`config.mk`:
```
export PLATFORM = ihp-sg13g2
export DESIGN_NAME = tipi_rpi_rx_flat
export DESIGN_NICKNAME = d
export VERILOG_FILES = /design/src/rtl/tipi_rpi_rx_pkg.sv /design/src/rtl/tipi_rpi_rx_if.sv /design/src/rtl/tipi_rpi_rx_sync_edge.sv /design/src/rtl/tipi_rpi_rx.sv /design/src/flat_wrapper.sv
export SDC_FILE = /design/constraint.sdc
export NUM_CORES = 1
export LEC_CHECK = 0
export BUFFER_PORTS_ARGS = -buffer_cell sg13g2_buf_4
export CAP_MARGIN = 10
export CORE_MARGIN = 24
export CORE_UTILIZATION = 44
export DETAILED_ROUTE_END_ITERATION = 8
export PLACE_DENSITY_LB_ADDON = 0.2
export SLEW_MARGIN = 10
export SYNTH_ARGS = -nofsm -noshare
export SYNTH_HDL_FRONTEND = slang
export SYNTH_SLANG_ARGS = --single-unit
```
`constraint.sdc`:
```
create_clock -name clk -period 1.1 [get_ports clk]
set_input_delay 0.165 -clock clk [delete_from_list [all_inputs] [get_ports clk]]
set_output_delay 0.165 -clock clk [all_outputs]
set_load 0.01 [all_outputs]
```
`src/rtl/tipi_rpi_rx_pkg.sv`:
```
`default_nettype none
// ============================================================================
// Module   : tipi_pkg
// Brief    : Shared constants and FSM state encoding for the TIPI RPi receiver.
//            ERR state exists only when TIPI_RX_FRAME_CHECK_EN is defined.
// Revision : 1.0 - initial release
// ============================================================================
package tipi_pkg;

    localparam int          REG_W        = 8;
    localparam logic [15:0] TIPI_RD_ADDR = 16'h5FFB;
    localparam logic [15:0] TIPI_RC_ADDR = 16'h5FF9;

    typedef logic [1:0] tipi_state_t;

    localparam logic [1:0] C_ST_IDLE    = 2'd0;
    localparam logic [1:0] C_ST_SHIFT_D = 2'd1;
    localparam logic [1:0] C_ST_SHIFT_C = 2'd2;
`ifdef TIPI_RX_FRAME_CHECK_EN
    localparam logic [1:0] C_ST_ERR     = 2'd3;
`endif

    localparam logic [3:0] C_FULL_CNT   = 4'd8;

endpackage
`default_nettype wire

```
`src/rtl/tipi_rpi_rx_if.sv`:
```
`default_nettype none
// ============================================================================
// Module   : tipi_rpi_rx_if
// Brief    : RPi serial link and TI bus signals of the TIPI receiver.
// Revision : 1.0 - initial release
// ============================================================================
interface tipi_rpi_rx_if;
    import tipi_pkg::*;

    logic             rpi_dclk;
    logic             rpi_cclk;
    logic             rpi_sdata;
    logic             rpi_le;
    logic [0:15]      ti_a;
    logic             ti_memen;
    logic             ti_dbin;
    logic             cru_dsr_en;
    logic [0:REG_W-1] reg_d;
    logic             reg_oe_n;

    modport master (
        output rpi_dclk, rpi_cclk, rpi_sdata, rpi_le,
        output ti_a, ti_memen, ti_dbin, cru_dsr_en,
        input  reg_d, reg_oe_n
    );

    modport slave (
        input  rpi_dclk, rpi_cclk, rpi_sdata, rpi_le,
        input  ti_a, ti_memen, ti_dbin, cru_dsr_en,
        output reg_d, reg_oe_n
    );

endinterface
`default_nettype wire

```
`src/rtl/tipi_rpi_rx_sync_edge.sv`:
```
`default_nettype none
// ============================================================================
// Module   : sync_edge
// Brief    : Two-flop synchronizer followed by a one-clk rising-edge pulse.
// Revision : 1.0 - initial release
// ============================================================================
module sync_edge (
    input  wire  clk,
    input  wire  rst_n,
    input  wire  i_async,
    output logic o_rise
);

    logic r_meta;
    logic r_sync;
    logic r_dly;

    always_ff @(posedge clk or negedge rst_n) begin
        if (!rst_n) begin
            r_meta <= 1'b0;
            r_sync <= 1'b0;
            r_dly  <= 1'b0;
        end else begin
            r_meta <= i_async;
            r_sync <= r_meta;
            r_dly  <= r_sync;
        end
    end

    assign o_rise = r_sync & ~r_dly;

endmodule
`default_nettype wire

```
`src/rtl/tipi_rpi_rx.sv`:
```
`default_nettype none
// ============================================================================
// Module   : tipi_rpi_rx
// Brief    : Receives RD/RC bytes from the RPi serial link and presents them
//            on the TI bus. Define TIPI_RX_FRAME_CHECK_EN for frame checking.
// Revision : 1.0 - initial release
// ============================================================================
module tipi_rpi_rx
    import tipi_pkg::*;
(
    input  wire              clk,
    input  wire              rst_n,
    tipi_rpi_rx_if.slave     bus,
    output logic [REG_W-1:0] rd_q,
    output logic [REG_W-1:0] rc_q,
    output logic             frame_err
);

    logic [2:0] w_async;
    logic [2:0] w_rise;
    logic       w_dp;
    logic       w_cp;
    logic       w_lp;
    logic       r_sd_meta;
    logic       r_sd_sync;

    assign w_async = {bus.rpi_le, bus.rpi_cclk, bus.rpi_dclk};

    generate
        for (genvar gi = 0; gi < 3; gi++) begin : g_sync
            sync_edge u_sync_edge (
                .clk     (clk),
                .rst_n   (rst_n),
                .i_async (w_async[gi]),
                .o_rise  (w_rise[gi])
            );
        end
    endgenerate

    assign w_dp = w_rise[0];
    assign w_cp = w_rise[1];
    assign w_lp = w_rise[2];

    // Same depth as the clock synchronizers so data lines up with the pulse.
    always_ff @(posedge clk or negedge rst_n) begin
        if (!rst_n) begin
            r_sd_meta <= 1'b0;
            r_sd_sync <= 1'b0;
        end else begin
            r_sd_meta <= bus.rpi_sdata;
            r_sd_sync <= r_sd_meta;
        end
    end

    tipi_state_t      r_state;
    tipi_state_t      w_st_sh;
    tipi_state_t      w_state_n;
    logic [REG_W-1:0] r_shreg;
    logic [REG_W-1:0] w_shift_val;
    logic [REG_W-1:0] w_shreg_sh;
    logic [REG_W-1:0] w_shreg_n;
    logic [3:0]       r_bitcnt;
    logic [3:0]       w_cnt_sh;
    logic [3:0]       w_bitcnt_n;
    logic             w_commit_d;
    logic             w_commit_c;

    assign w_shift_val = {r_shreg[REG_W-2:0], r_sd_sync};

    // Shift stage: resolved first so a coincident latch sees the new count.
    always_comb begin
        w_st_sh    = r_state;
        w_shreg_sh = r_shreg;
        w_cnt_sh   = r_bitcnt;
`ifdef TIPI_RX_FRAME_CHECK_EN
        case (r_state)
            C_ST_IDLE: begin
                if (w_dp && w_cp) begin
                    w_st_sh = C_ST_ERR;
                end else if (w_dp) begin
                    w_st_sh    = C_ST_SHIFT_D;
                    w_shreg_sh = w_shift_val;
                    w_cnt_sh   = r_bitcnt + 4'd1;
                end else if (w_cp) begin
                    w_st_sh    = C_ST_SHIFT_C;
                    w_shreg_sh = w_shift_val;
                    w_cnt_sh   = r_bitcnt + 4'd1;
                end
            end
            C_ST_SHIFT_D: begin
                if (w_cp || (w_dp && r_bitcnt == C_FULL_CNT)) begin
                    w_st_sh = C_ST_ERR;
                end else if (w_dp) begin
                    w_shreg_sh = w_shift_val;
                    w_cnt_sh   = r_bitcnt + 4'd1;
                end
            end
            C_ST_SHIFT_C: begin
                if (w_dp || (w_cp && r_bitcnt == C_FULL_CNT)) begin
                    w_st_sh = C_ST_ERR;
                end else if (w_cp) begin
                    w_shreg_sh = w_shift_val;
                    w_cnt_sh   = r_bitcnt + 4'd1;
                end
            end
            default: ;
        endcase
`else
        // Unchecked mode: the most recent shift clock selects the target.
        if (w_dp || w_cp) begin
            w_st_sh    = w_dp ? C_ST_SHIFT_D : C_ST_SHIFT_C;
            w_shreg_sh = w_shift_val;
            w_cnt_sh   = (r_bitcnt == C_FULL_CNT) ? C_FULL_CNT : r_bitcnt + 4'd1;
        end
`endif
    end

`ifdef TIPI_RX_FRAME_CHECK_EN
    logic w_set_err;
    logic r_frame_err;
`endif

    // Latch stage: le in IDLE is ignored, anything else returns to IDLE.
    always_comb begin
        w_state_n  = w_st_sh;
        w_shreg_n  = w_shreg_sh;
        w_bitcnt_n = w_cnt_sh;
        w_commit_d = 1'b0;
        w_commit_c = 1'b0;
`ifdef TIPI_RX_FRAME_CHECK_EN
        w_set_err  = 1'b0;
`endif
        if (w_lp && w_st_sh != C_ST_IDLE) begin
`ifdef TIPI_RX_FRAME_CHECK_EN
            if (w_st_sh == C_ST_ERR || w_cnt_sh != C_FULL_CNT) begin
                w_set_err = 1'b1;
            end else begin
                w_commit_d = (w_st_sh == C_ST_SHIFT_D);
                w_commit_c = (w_st_sh == C_ST_SHIFT_C);
            end
`else
            w_commit_d = (w_st_sh == C_ST_SHIFT_D);
            w_commit_c = (w_st_sh == C_ST_SHIFT_C);
`endif
            w_state_n  = C_ST_IDLE;
            w_shreg_n  = '0;
            w_bitcnt_n = '0;
        end
    end

    always_ff @(posedge clk or negedge rst_n) begin
        if (!rst_n) begin
            r_state  <= C_ST_IDLE;
            r_shreg  <= '0;
            r_bitcnt <= '0;
        end else begin
            r_state  <= w_state_n;
            r_shreg  <= w_shreg_n;
            r_bitcnt <= w_bitcnt_n;
        end
    end

`ifdef TIPI_RX_FRAME_CHECK_EN
    always_ff @(posedge clk or negedge rst_n) begin
        if (!rst_n) begin
            r_frame_err <= 1'b0;
        end else if (w_commit_d || w_commit_c) begin
            r_frame_err <= 1'b0;
        end else if (w_set_err) begin
            r_frame_err <= 1'b1;
        end
    end

    assign frame_err = r_frame_err;
`else
    assign frame_err = 1'b0;
`endif

    logic w_rd_read;
    logic w_rc_read;

    assign w_rd_read = bus.cru_dsr_en && !bus.ti_memen && bus.ti_dbin &&
                       (bus.ti_a == TIPI_RD_ADDR);
    assign w_rc_read = bus.cru_dsr_en && !bus.ti_memen && bus.ti_dbin &&
                       (bus.ti_a == TIPI_RC_ADDR);

    logic [REG_W-1:0] r_rd_q;
    logic [REG_W-1:0] r_rd_pend;
    logic             r_rd_pend_v;
    logic [REG_W-1:0] r_rc_q;
    logic [REG_W-1:0] r_rc_pend;
    logic             r_rc_pend_v;

    // A register under read is never changed; the commit parks until release.
    always_ff @(posedge clk or negedge rst_n) begin
        if (!rst_n) begin
            r_rd_q      <= '0;
            r_rd_pend   <= '0;
            r_rd_pend_v <= 1'b0;
        end else if (w_commit_d) begin
            if (w_rd_read) begin
                r_rd_pend   <= w_shreg_sh;
                r_rd_pend_v <= 1'b1;
            end else begin
                r_rd_q      <= w_shreg_sh;
                r_rd_pend_v <= 1'b0;
            end
        end else if (r_rd_pend_v && !w_rd_read) begin
            r_rd_q      <= r_rd_pend;
            r_rd_pend_v <= 1'b0;
        end
    end

    always_ff @(posedge clk or negedge rst_n) begin
        if (!rst_n) begin
            r_rc_q      <= '0;
            r_rc_pend   <= '0;
            r_rc_pend_v <= 1'b0;
        end else if (w_commit_c) begin
            if (w_rc_read) begin
                r_rc_pend   <= w_shreg_sh;
                r_rc_pend_v <= 1'b1;
            end else begin
                r_rc_q      <= w_shreg_sh;
                r_rc_pend_v <= 1'b0;
            end
        end else if (r_rc_pend_v && !w_rc_read) begin
            r_rc_q      <= r_rc_pend;
            r_rc_pend_v <= 1'b0;
        end
    end

    assign rd_q         = r_rd_q;
    assign rc_q         = r_rc_q;
    assign bus.reg_d    = w_rd_read ? r_rd_q : (w_rc_read ? r_rc_q : '0);
    assign bus.reg_oe_n = ~(w_rd_read | w_rc_read);

endmodule
`default_nettype wire

```
`src/flat_wrapper.sv`:
```
// flat-port wrapper written by rule: the top's interface ports become plain ports
module tipi_rpi_rx_flat import tipi_pkg::*;
  (clk, rst_n, rd_q, rc_q, frame_err, bus_rpi_dclk, bus_rpi_cclk, bus_rpi_sdata, bus_rpi_le, bus_ti_a, bus_ti_memen, bus_ti_dbin, bus_cru_dsr_en, bus_reg_d, bus_reg_oe_n);
  tipi_rpi_rx_if bus_i ();
  input  wire clk;
  input  wire rst_n;
  output logic [REG_W-1:0] rd_q;
  output logic [REG_W-1:0] rc_q;
  output logic frame_err;
  input wire logic [$bits(bus_i.rpi_dclk)-1:0] bus_rpi_dclk;
  input wire logic [$bits(bus_i.rpi_cclk)-1:0] bus_rpi_cclk;
  input wire logic [$bits(bus_i.rpi_sdata)-1:0] bus_rpi_sdata;
  input wire logic [$bits(bus_i.rpi_le)-1:0] bus_rpi_le;
  input wire logic [$bits(bus_i.ti_a)-1:0] bus_ti_a;
  input wire logic [$bits(bus_i.ti_memen)-1:0] bus_ti_memen;
  input wire logic [$bits(bus_i.ti_dbin)-1:0] bus_ti_dbin;
  input wire logic [$bits(bus_i.cru_dsr_en)-1:0] bus_cru_dsr_en;
  output wire logic [$bits(bus_i.reg_d)-1:0] bus_reg_d;
  output wire logic [$bits(bus_i.reg_oe_n)-1:0] bus_reg_oe_n;
  assign bus_i.rpi_dclk = bus_rpi_dclk;
  assign bus_i.rpi_cclk = bus_rpi_cclk;
  assign bus_i.rpi_sdata = bus_rpi_sdata;
  assign bus_i.rpi_le = bus_rpi_le;
  assign bus_i.ti_a = bus_ti_a;
  assign bus_i.ti_memen = bus_ti_memen;
  assign bus_i.ti_dbin = bus_ti_dbin;
  assign bus_i.cru_dsr_en = bus_cru_dsr_en;
  assign bus_reg_d = bus_i.reg_d;
  assign bus_reg_oe_n = bus_i.reg_oe_n;
  tipi_rpi_rx u_core (.clk(clk), .rst_n(rst_n), .bus(bus_i), .rd_q(rd_q), .rc_q(rc_q), .frame_err(frame_err));
endmodule
```
# Yosys cells after proc, flatten, opt, wreduce, memory -nomap -nowiden

Index checks and enable logic that the tools add are counted.

Memories: 0
Bits of input ports: 25
Memory bits (read-only): 0
Bits in writable memories: 0
Bits in registers: 55
Latch bits: 0
Output and inout bits: 26

Magnitude comparators: 0
Reductions and logical operators: 18
Multiplexer cells: 21
$add $sub $neg: 0
Divide/modulo/power cells: 0
Shift operators: 0
Equal/unequal tests: 6
Bitwise operators: 8
Multiply operators: 0

Operator list:

| operator                                                           | number |
|---|---|
| 8-bit two-way mux                                                  | 10 |
| 16-bit by 15-bit == test with 1-bit output (second input constant) | 2 |
| 1-bit two-way mux                                                  | 8 |
| 2-bit AND reduction                                                | 4 |
| 1-bit logical AND                                                  | 7 |
| 2-bit two-way mux                                                  | 3 |
| 2-bit nonzero test                                                 | 3 |
| 2-bit != test (second input constant)                              | 2 |
| 1-bit NOT                                                          | 4 |
| 1-bit AND                                                          | 3 |
| 1-bit zero test                                                    | 3 |
| 2-bit by 1-bit == test with 1-bit output (second input constant)   | 1 |
| 2-bit == test (second input constant)                              | 1 |
| 1-bit logical OR                                                   | 1 |
| 1-bit bitwise OR                                                   | 1 |

# Logic depth before layout (Yosys ltp)

Gate-level depths: netlist of the first run.

Depth in word-level cells: 9
Gate-level depth with buffers: 8
Mapped depth without buffers: 5

# Modules after synthesis

Synthesis of the first run repeated with hierarchy kept, for this count alone.

Cell total of the unflattened synthesis: 248
Area total of the unflattened synthesis: 4520.6 µm²

Modules (own cells, without submodules):

| module      | instances | cells an instance | seq. area each (µm²) | area each (µm²) |
|---|---|---|---|---|
| tipi_rpi_rx | 1         | 236               | 2253.5               | 4041.6 |
| sync_edge   | 3         | 4                 | 147.0                | 159.7 |

# Worst setup path after synthesis of the first run

OpenSTA, ideal clock, no wires.

Kind: input to output
From: input bus_ti_a[8]
To: output bus_reg_d[5]
Arrival: 0.916 ns
Data required time: 0.935 ns
Path slack: 0.019 ns
Stages: 6
Cells stage by stage: nand4_1 nor2_1 nand4_1 buf_4 buf_2 o21ai_1

Word-level cells in the longest chain between the ends: 4
Elaborated cells between the ends (all ways): 6
Those cells by class: eq/ne: 2; mux: 2; reduce/logical: 2

RTL lines:

| item                                       | line               | source |
|---|---|---|
| start, declared                            | flat_wrapper.sv:14 | `input wire logic [$bits(bus_i.ti_a)-1:0] bus_ti_a;` |
| 16-bit by 15-bit == test with 1-bit output | tipi_rpi_rx.sv:185 | `(bus.ti_a == TIPI_RC_ADDR);` |
| 1-bit logical AND                          | tipi_rpi_rx.sv:184 | `assign w_rc_read = bus.cru_dsr_en && !bus.ti_memen && bus.ti_dbin &&` |
| 8-bit two-way mux                          | tipi_rpi_rx.sv:235 | `assign bus.reg_d = w_rd_read ? r_rd_q : (w_rc_read ? r_rc_q : '0);` |
| 8-bit two-way mux *                        | tipi_rpi_rx.sv:235 |  |
| end, declared                              | flat_wrapper.sv:18 | `output wire logic [$bits(bus_i.reg_d)-1:0] bus_reg_d;` |

Every way passes the cells marked *; elsewhere a longest branch is shown, timed or not.

# Final worst setup path of the first run

From: input bus_ti_a[8]
To: output bus_reg_d[7]

The elaborated chain is that of the path after synthesis.

==> results of run 1 <==
-- power by group --
part	switching [mW]	internal [mW]
registers	0.0906	2.96
logic	0.295	0.388
clock network	0.395	0.304
-- cell usage after synthesis (2+ instances only) --
| master | count |
|---|---|
| nor3_1 | 11 |
| a21oi_1 | 4 |
| nand4_1 | 5 |
| nand3_1 | 2 |
| inv_1 | 28 |
| a22oi_1 | 16 |
| buf_1 | 2 |
| nor2_1 | 22 |
| or2_1 | 3 |
| nor2b_1 | 4 |
| mux2_1 | 15 |
| buf_8 | 3 |
| nand2_1 | 18 |
| buf_2 | 6 |
| a21o_1 | 8 |
| dfrbpq_1 | 55 |
| nor3_2 | 2 |
| o21ai_1 | 33 |
| buf_4 | 4 |
| nand2b_1 | 4 |
-- logic make-up after synthesis --
group	count (synthesis)	synth area share, %
DFF	55	58.4
and+or+nand+nor	76	14.5
other	1	0.157
buffers and inverters	43	7.58
muxes	15	5.89
AOI/OAI and AO/OA	62	13.5
-- stage by stage --
stage	hold slack, ps	cells	total power, mW	cell area, um^2
after floorplan	184	252	3.30	4620
after global placement	184	342	3.71	5660
after detailed placement	184	342	3.72	5660
after CTS	0.714	360	4.44	6010
after global routing	110	371	4.63	6220
final	136	371	4.43	6220
-- final timing paths --
kind                                                                    start                                            end
worst max-delay path                                              bus_ti_a[8]                                   bus_reg_d[7]
worst min-delay path                                                    rst_n                u_core.r_rc_pend[4]$_DFFE_PN0P_
worst max register to register   u_core.g_sync[1].u_sync_edge.r_dly$_DFF_PN0_                u_core.r_rc_pend[5]$_DFFE_PN0P_
worst min register to register  u_core.g_sync[2].u_sync_edge.r_meta$_DFF_PN0_  u_core.g_sync[2].u_sync_edge.r_sync$_DFF_PN0_
max in group asynchronous                                               rst_n  u_core.g_sync[1].u_sync_edge.r_meta$_DFF_PN0_
min in group clk                u_core.g_sync[2].u_sync_edge.r_meta$_DFF_PN0_  u_core.g_sync[2].u_sync_edge.r_sync$_DFF_PN0_
-- metal layers --
layer / vias to the layer above / part of all wire [%] / global-route usage [%]
Metal5: - / 0 / 0
Metal4: 0 / 1.5 / 0
Metal2: 909 / 54 / 14.1
Metal3: 27 / 45 / 9.35
Metal1: 1140 / - / -
-- flip-flops by register name, indices dropped and copies added (netlist names) --
register                          count
u_core.g_sync.u_sync_edge.r_meta      3
u_core.r_rd_pend_v                    1
u_core.r_state                        2
u_core.r_sd_meta                      1
u_core.r_rd_pend                      8
u_core.r_rc_pend                      8
u_core.r_rc_pend_v                    1
u_core.rc_q                           8
u_core.g_sync.u_sync_edge.r_dly       3
u_core.r_shreg                        8
u_core.r_sd_sync                      1
u_core.rd_q                           8
u_core.g_sync.u_sync_edge.r_sync      3
-- cell type report --
cell class,count,area (um^2),area share [%]
inverter,28,152,2.45
clock inverter,1,5.44,0.0875
timing repair buffer,124,1590,25.6
tie,1,7.26,0.117
clock buffer,9,131,2.10
sequential,55,2700,43.4
multi-input combinational,153,1630,26.2
-- timing repair --
item                       4_1_cts  5_1_grt
pin swaps                       13       24
gates resized for setup         21       25
hold buffers                     0        4
setup buffers                    8       10
cloned                           0        0
setup endpoints to repair       30       48
hold endpoints to repair         0        4
==> out/summary.log, run 1 <==
[status] run status finished with violations
[status] violated checks setup timing
[clocking] clock buffer depth 2
[sta] Final Hold Vio Count 0
[sta] worst clock skew 4.98 ps
[route] detail-routed net length per standard cell 25.0 um
[global_route] global-route wire length before repair 14.2 mm
[worst_setup_path] Slowest cell on crit path nand4_1
[pwr] Leak Pwr 286 nW
[route] initial DRC count 124
[route] ANT nets after route 0
[sta] least setup slack across all paths after layout -123 ps
[clocking] worst-skew pair later-pin latency 230 ps
[run] max_cap viols 0
[sta] normalized max-slew margin 91.4%
[logic_synthesis] post-synthesis area per instance 18.3 um^2
[global_route] number of antenna violations at the first check in global routing 0
[logic_synthesis] Yosys warnings 1
[place] gpl congestion 0.480
[layout] fraction of layout instances using a drive strength above 1 29.6%
[global_route] overall overflow remaining after global route 0
[clocking] CTS Sinks 55
[die] placeable core region 10,000 um^2
[route] Routed Metal3 length 4.13 mm
[worst_setup_path] Critical Path Source Type input port
[global_route] maximum number of pins on one net before global-route repair 9
[clocking] number of CTS-inserted buffers 9
[sta] Slew @ Worst Pin 216 ps
[sta] number of max-fanout violations in the final report 0
[route] Metal2 Routed Length 5.01 mm
[logic_synthesis] most frequently used flop master after synthesis dfrbpq_1
[die] DIE HEIGHT 150 um
[worst_setup_path] arrival time worst endpoint 1060 ps
[route] remaining routing DRC violations 0
[logic_synthesis] post-synth design cell area 4620 um^2
[logic_synthesis] share of the yosys chip area belonging to registers 58.4%
[layout] number of nets in the layout 397
[worst_setup_path] number of logic stages on the critical path including buffering 9
[logic_synthesis] dominant cells by area after synthesis dfrbpq_1, o21ai_1, mux2_1
[clocking] CTS tree built
[die] TAP cells 0
[route] DRT Wirelength 9.28 mm
[global_route] vias in the first global route 2,179
[worst_setup_path] required time reported for the critical path endpoint 940 ps
[global_route] Total Routing Usage GR 5.73%
[worst_setup_path] critical-path maximum fanout 8
[route] post-DR vias/cell 5.60
[logic_synthesis] instance count of the mapped netlist 252
[place] detailed-placement wirelength estimate 7.29 mm
[die] Die ar. 22,600 um^2
[sta] FMAX 0.818 GHz
[worst_setup_path] r2r setup slk -40 ps
[sta] number of setup violations in the final report 17
[sta] fraction of the cycle the final worst path needs 111%
[logic_synthesis] biggest area consumer among synthesized cells dfrbpq_1
[sta] final max-slew violation count 0
[logic_synthesis] total nets after synthesis 277
[die] cell row count 26
[route] Metal4 wirelength from detailed routing 136 um
[worst_setup_path] highest cell delay on the worst timing path 130 ps
[logic_synthesis] count of distinct cell types in the synthesized netlist 27
[worst_setup_path] dominant delay contributor by cell family on the critical path buffers and inverters
[logic_synthesis] flip-flop and latch count after synthesis 55
[route] total number of vias 2,076
[worst_setup_path] cell chain of the critical path buf_8, nand4_1, buf_2, nor2_2, nand4_1, buf_4, buf_8, o21ai_1, buf_4
[layout] number of diodes 0
[sta] RSZ-0062 raised after global routing yes
[worst_setup_path] critical path class in -> out
[worst_setup_path] depth of the worst register-to-register path 6
[pwr] peak supply drop 6.46 mV
[place] pre-CTS WS -162 ps
[place] number of buffers inserted by port buffering 49
[die] overall die width 150 um
[layout] fill cell total of the finished layout 520
[sta] setup TNS -1190 ps
[layout] most common cell after layout, fill and taps aside buf_4
[clocking] H-tree depth 3
[die] initial core utilization 46.0%
[layout] highest-count cells in the layout ignoring fill and taps buf_4, dfrbpq_1, buf_1
[die] Boundary Pins 51
[layout] Post-Route Utilization 61.9%
[clocking] Reg clk slew, reported paths 50 ps
[route] number of detailed-routing iterations run before antenna repair 4
[logic_synthesis] fraction of post-synthesis cell area in the top cell type by area 58.4%
[layout] layout overhead on the synthesized area 34.7%
[pwr] power per cell area 713 nW/um^2
[clocking] CTS Root Cell buf_4
[worst_setup_path] crit end category output pin
[sta] final critical delay including setup and external delays 1220 ps
[hold_path] Hold Crit Class in -> async
[worst_setup_path] worst path bufs/invs 5
(Power assumes the default switching activity.)
==> run 2, diff against run 1 <==
- TNS_END_PERCENT: default -> 30
==> run 2 against run 1 <==
The run still ends with setup timing unresolved. Total power down 0.17%. Clock-buffer cell count unchanged. Global-route usage about the same. Sequential power about the same. Utilization down 0.58 points. Largest power group unchanged. Clock skew down 0.92 ps. Die area unchanged. Via count down 0.48%. Sequential cell count unchanged. Register-to-register slack about the same. Design area down 0.93%. Critical path depth unchanged.
==> out/summary.log, run 2 (synthesized netlist as in run 1, its figures left out) <==
[sta] Slew @ Worst Pin 214 ps
[die] overall die width 150 um
[die] placeable core region 10,000 um^2
[sta] RSZ-0062 raised after global routing yes
[layout] fill cell total of the finished layout 528
[worst_setup_path] required time reported for the critical path endpoint 940 ps
[pwr] power per cell area 718 nW/um^2
[die] initial core utilization 46.0%
[worst_setup_path] CP Capture Point bus_reg_d[5]
[layout] layout overhead on the synthesized area 33.4%
[global_route] Metal4 GRT Util 0%
[layout] number of nets in the layout 394
[sta] fraction of the cycle the final worst path needs 111%
[status] run status finished with violations
[route] remaining routing DRC violations 0
[clocking] clock buffer depth 2
[route] number of detailed-routing iterations run before antenna repair 4
[sta] worst clock skew 4.06 ps
[die] cell row count 26
[pwr] peak supply drop 6.26 mV
[clocking] Reg clk slew, reported paths 50 ps
[global_route] overall overflow remaining after global route 0
[clocking] worst-skew pair later-pin latency 230 ps
[layout] most common cell after layout, fill and taps aside buf_4
[sta] final critical delay including setup and external delays 1220 ps
[layout] Post-Route Utilization 61.3%
[layout] fraction of layout instances using a drive strength above 1 30.4%
[place] gpl congestion 0.480
[pwr] Leak Pwr 287 nW
[status] violated checks setup timing
[pwr] switching fraction of total power 17.5%
[route] initial DRC count 142
[sta] setup TNS -1010 ps
[worst_setup_path] depth of the worst register-to-register path 6
[pwr] fraction of power consumed by combinational cells 15.4%
[place] number of buffers inserted by port buffering 49
[clocking] CTS Sinks 55
[worst_setup_path] Slowest cell on crit path nand4_1
[hold_path] Hold Crit Class in -> async
[global_route] maximum number of pins on one net before global-route repair 9
[worst_setup_path] arrival time worst endpoint 1060 ps
[worst_setup_path] crit end category output pin
[sta] normalized max-slew margin 91.5%
[layout] final cell count without fillers 368
[die] DIE HEIGHT 150 um
[global_route] Total Routing Usage GR 5.71%
[worst_setup_path] cell chain of the critical path buf_8, nand4_1, buf_2, nor2_2, nand4_1, buf_4, buf_8, o21ai_1, buf_4
[sta] number of setup violations in the final report 14
[sta] number of max-fanout violations in the final report 0
[global_route] Metal2 track demand over resource in global routing 14.0%
[route] total number of vias 2,066
[route] ANT nets after route 0
[place] detailed-placement wirelength estimate 7.29 mm
[sta] final max-slew violation count 0
[worst_setup_path] worst flop-to-flop path startpoint u_core.g_sync[1].u_sync_edge.r_dly$_DFF_PN0_
[worst_setup_path] critical-path maximum fanout 8
[die] Boundary Pins 51
[layout] number of diodes 0
[clocking] CTS Root Cell buf_4
[worst_setup_path] r2r setup slk -30 ps
[clocking] CTS tree built
[pwr] reported net switching power 775 uW
[route] DRT Wirelength 9.20 mm
[pwr] register share of total power 68.9%
[global_route] fraction of Metal3 tracks used by global routing 9.36%
[place] post-placement cell count 342
[sta] Final Hold Slack 138 ps
[global_route] number of antenna violations at the first check in global routing 0
[run] max_cap viols 0
[worst_setup_path] highest cell delay on the worst timing path 130 ps
[clocking] number of CTS-inserted buffers 9
[sta] Final Hold Vio Count 0
[layout] highest-count cells in the layout ignoring fill and taps buf_4, dfrbpq_1, buf_1
[worst_setup_path] Reg-to-Reg End u_core.r_rc_pend[4]$_DFFE_PN0P_
[worst_setup_path] launching instance or port of the critical path bus_ti_a[8]
[pwr] clock share of power 15.7%
[worst_setup_path] Critical Path Source Type input port
[clocking] H-tree depth 3
[sta] FMAX 0.819 GHz
[global_route] global-route wire length before repair 14.1 mm
[worst_setup_path] critical path class in -> out
[die] Die ar. 22,600 um^2
[global_route] vias in the first global route 2,177
[sta] least setup slack across all paths after layout -120 ps
[die] TAP cells 0
[route] detail-routed net length per standard cell 25.0 um
[route] post-DR vias/cell 5.61
[global_route] Top Usage Layer GRT Metal2
[pwr] cell internal power dissipation 3.65 mW
[place] pre-CTS WS -162 ps
run 2: cell count changes in the layout (fill, tap and decap cells not counted), sizes merged:
cell and change:
buf -3
run 2: routing by layer:
metal   wire (um)  part of all wire [%]
Metal5         18                  0.20
Metal4        101                   1.1
Metal3       4100                    45
Metal2       4980                    54
run 2: stage by stage:
| step | power, mW | area, um^2 |
|---|---|---|
| 2_1_floorplan | 3.30 | 4620 |
| 3_3_place_gp | 3.71 | 5660 |
| 3_5_place_dp | 3.72 | 5660 |
| 4_1_cts | 4.43 | 5950 |
| 5_1_grt | 4.62 | 6160 |
| 6_report | 4.42 | 6160 |
run 2: worst max-delay path, delay by kind of cell:
| family | cells | cell delay [ps] |
|---|---|---|
| buffers and inverters | 5 | 480 |
| AOI/OAI and AO/OA | 1 | 100 |
| and+or+nand+nor | 3 | 320 |
run 2: how the worst min path moves through the flow:
stage | startpoint | end | slack, ps | cells past startpoint
final | rst_n | u_core.r_rc_pend[4]$_DFFE_PN0P_ | 140 | 1
after global placement | u_core.g_sync[0].u_sync_edge.r_meta$_DFF_PN0_ | u_core.g_sync[0].u_sync_edge.r_sync$_DFF_PN0_ | 180 | 0
after detailed placement | u_core.g_sync[2].u_sync_edge.r_meta$_DFF_PN0_ | u_core.g_sync[2].u_sync_edge.r_sync$_DFF_PN0_ | 180 | 0
after global routing | rst_n | u_core.r_rc_pend[4]$_DFFE_PN0P_ | 110 | 1
after floorplan | u_core.g_sync[0].u_sync_edge.r_meta$_DFF_PN0_ | u_core.g_sync[0].u_sync_edge.r_sync$_DFF_PN0_ | 180 | 0
after CTS | bus_rpi_le | u_core.g_sync[2].u_sync_edge.r_meta$_DFF_PN0_ | 0.7 | 1
run 2: power by group through the flow:
stage          clock (mW)  combinational (mW)  sequential, mW
2_1_floorplan           0               0.217            3.09
3_3_place_gp            0               0.635            3.08
3_5_place_dp            0               0.639            3.08
4_1_cts             0.726               0.660            3.05
5_1_grt             0.801               0.754            3.07
6_report            0.695               0.679            3.05
run 2: layout make-up:
class	count	area [um^2]	share of cell area (%)
clock buffer	9	131	2.12
clock inverter	1	5.44	0.0884
timing repair buffer	121	1540	25.1
multi-input combinational	153	1620	26.3
tie	1	7.26	0.118
sequential	55	2700	43.8
inverter	28	152	2.47
run 2: what timing repair did:
action,4_1_cts,5_1_grt
setup buffers,6,8
hold buffers,0,4
gates resized for setup,18,27
pin swaps,9,20
hold endpoints to repair,0,4
endpoints found under the setup margin,30,48
==> run 3, diff against run 2 <==
- clock period: 1.1 -> 1.35 ns (I/O delays scaled with it)
==> run 3 against run 2 <==
The flow now finishes without violations. Sequential share of layout area up 3.8 points. Largest cell class unchanged. Clock skew up 2.8 ps. Final cell count is 10% lower. Non-clock buffer count decreased by 38. First-iteration DRC count shrank 25%. Largest power group unchanged. Setup slack improved by 180 ps. Via count is 5.6% lower. Design area decreased by 8.2%. Die area stayed put. Register-to-register slack better by 140 ps. Global-route usage down 0.34 points. Total power down 20%.
==> out/summary.log, run 3 (synthesized netlist as in run 1, its figures left out) <==
[route] ANT nets after route 0
[layout] fill cell total of the finished layout 547
[pwr] total power 3.54 mW
[pwr] Leak Pwr 311 nW
[die] DIE HEIGHT 150 um
[sta] Slew @ Worst Pin 320 ps
[route] post-DR vias/cell 5.91
[layout] combined area of the multi-input logic cells 1580 um^2
[route] total number of vias 1,950
[sta] normalized max-slew margin 87.2%
[layout] number of diodes 0
[sta] Final Hold Vio Count 0
[worst_setup_path] arrival time worst endpoint 1090 ps
[layout] final cell count without fillers 330
[global_route] overall overflow remaining after global route 0
[worst_setup_path] Critical Path Source Type input port
[layout] highest-count cells in the layout ignoring fill and taps buf_4, dfrbpq_1, o21ai_1
[pwr] peak supply drop 4.56 mV
[layout] layout overhead on the synthesized area 22.4%
[die] cell row count 26
[global_route] maximum number of pins on one net before global-route repair 9
[layout] most common cell after layout, fill and taps aside buf_4
[die] Die ar. 22,600 um^2
[global_route] global-route wire length before repair 13.5 mm
[place] number of buffers inserted by port buffering 49
[global_route] number of antenna violations at the first check in global routing 0
[sta] final critical delay including setup and external delays 1290 ps
[clocking] Reg clk slew, reported paths 50 ps
[clocking] worst-skew pair later-pin latency 240 ps
[clocking] cts hold-fix bufs 0
[sta] number of setup violations in the final report 0
[die] placeable core region 10,000 um^2
[pwr] fraction of power consumed by combinational cells 13.7%
[sta] worst clock skew 6.87 ps
[run] max_cap viols 0
[clocking] clock buffer depth 2
[global_route] vias in the first global route 2,078
[layout] Post-Route Utilization 56.2%
[sta] final max-slew violation count 0
[die] TAP cells 0
[worst_setup_path] depth of the worst register-to-register path 8
[pwr] switching fraction of total power 17.5%
[die] overall die width 150 um
[worst_setup_path] critical-path maximum fanout 8
[route] number of detailed-routing iterations run before antenna repair 4
[sta] number of max-fanout violations in the final report 0
[worst_setup_path] critical path class in -> out
[status] run status finished clean
[worst_setup_path] required time reported for the critical path endpoint 1150 ps
[pwr] reported net switching power 620 uW
[sta] setup TNS 0 ps
[place] post-placement cell count 314
[pwr] clock share of power 16.3%
[pwr] power per cell area 626 nW/um^2
[place] pre-CTS WS 42.1 ps
[clocking] CTS Sinks 55
[sta] fraction of the cycle the final worst path needs 95.7%
[pwr] cell internal power dissipation 2.92 mW
[route] initial DRC count 107
[pwr] register share of total power 70.0%
[route] DRT Wirelength 8.66 mm
[layout] Seq. cell area 2690 um^2
[place] detailed-placement wirelength estimate 6.80 mm
[layout] number of nets in the layout 356
[global_route] Total Routing Usage GR 5.37%
[die] Boundary Pins 51
[worst_setup_path] crit end category output pin
[route] detail-routed net length per standard cell 26.2 um
[sta] RSZ-0062 raised after global routing yes
[clocking] H-tree depth 3
[route] remaining routing DRC violations 0
[hold_path] cell depth of the worst min-delay path 1
[hold_path] Hold Crit Class in -> reg
[layout] fraction of layout instances using a drive strength above 1 24.2%
[clocking] CTS tree built
[sta] least setup slack across all paths after layout 58.3 ps
[clocking] CTS Root Cell buf_4
[die] initial core utilization 46.0%
[sta] FMAX 0.774 GHz
[clocking] number of CTS-inserted buffers 9
[place] gpl congestion 0.475
-- run 3: changes by cell type in the layout (fill, tap and decap cells not counted), sizes merged --
| cell | delta |
|---|---|
| dlygate4sd3 | -4 |
| buf | -34 |
-- run 3: metal layers --
metal / GRT usage [%] / vias up / routed length [um]
Metal4: 0.103 / 0 / 66
Metal3: 9.30 / 13 / 4030
Metal5: 0 / - / 0
Metal1: - / 1053 / -
Metal2: 12.4 / 884 / 4560
-- run 3: cell type report --
class                   count  area share, %
clock buffers               9           2.31
clock inverters             1         0.0963
inverters                  28           2.70
multi-input cells         153           27.9
flip-flops and latches     55           47.7
tie cells                   1          0.128
repair buffers             83           19.2
-- run 3: final timing paths --
check / startpoint / endpoint / slack (ps)
min in group asynchronous: rst_n / u_core.r_shreg[6]$_DFF_PN0_ / 160
max: bus_ti_a[3] / bus_reg_d[1] / 60
max in group asynchronous: rst_n / u_core.r_rd_pend[0]$_DFFE_PN0P_ / 760
min reg2reg: u_core.g_sync[0].u_sync_edge.r_meta$_DFF_PN0_ / u_core.g_sync[0].u_sync_edge.r_sync$_DFF_PN0_ / 200
min: bus_rpi_dclk / u_core.g_sync[0].u_sync_edge.r_meta$_DFF_PN0_ / 50
max reg2reg: u_core.g_sync[1].u_sync_edge.r_dly$_DFF_PN0_ / u_core.rc_q[1]$_DFFE_PN0P_ / 110
-- run 3: worst max-delay path, stage by stage --
cell and delay (ps):
buf_8 50, nand4_1 160, nor3_2 140, and3_2 190, buf_8 90, nand2_1 70
o21ai_1 60, buf_4 120
-- run 3: power by group through the flow --
stage | Combinational (mW) | Clock [mW] | Sequential (mW)
floorplan | 0.177 | 0 | 2.52
global placement | 0.488 | 0 | 2.50
detailed placement | 0.490 | 0 | 2.50
CTS | 0.492 | 0.588 | 2.47
global route | 0.541 | 0.641 | 2.49
finish | 0.486 | 0.576 | 2.48
-- run 3: stage by stage --
| stage | area (um^2) | hold slack [ps] |
|---|---|---|
| floorplan | 4620 | 184 |
| global placement | 5380 | 184 |
| detailed placement | 5380 | 184 |
| CTS | 5520 | 39.1 |
| global route | 5650 | 20.3 |
| finish | 5650 | 53.1 |
-- run 3: repair_timing --
action                     CTS  global route
resized for setup            0            14
setup endpoints to repair    0            18
setup buffers                0             6
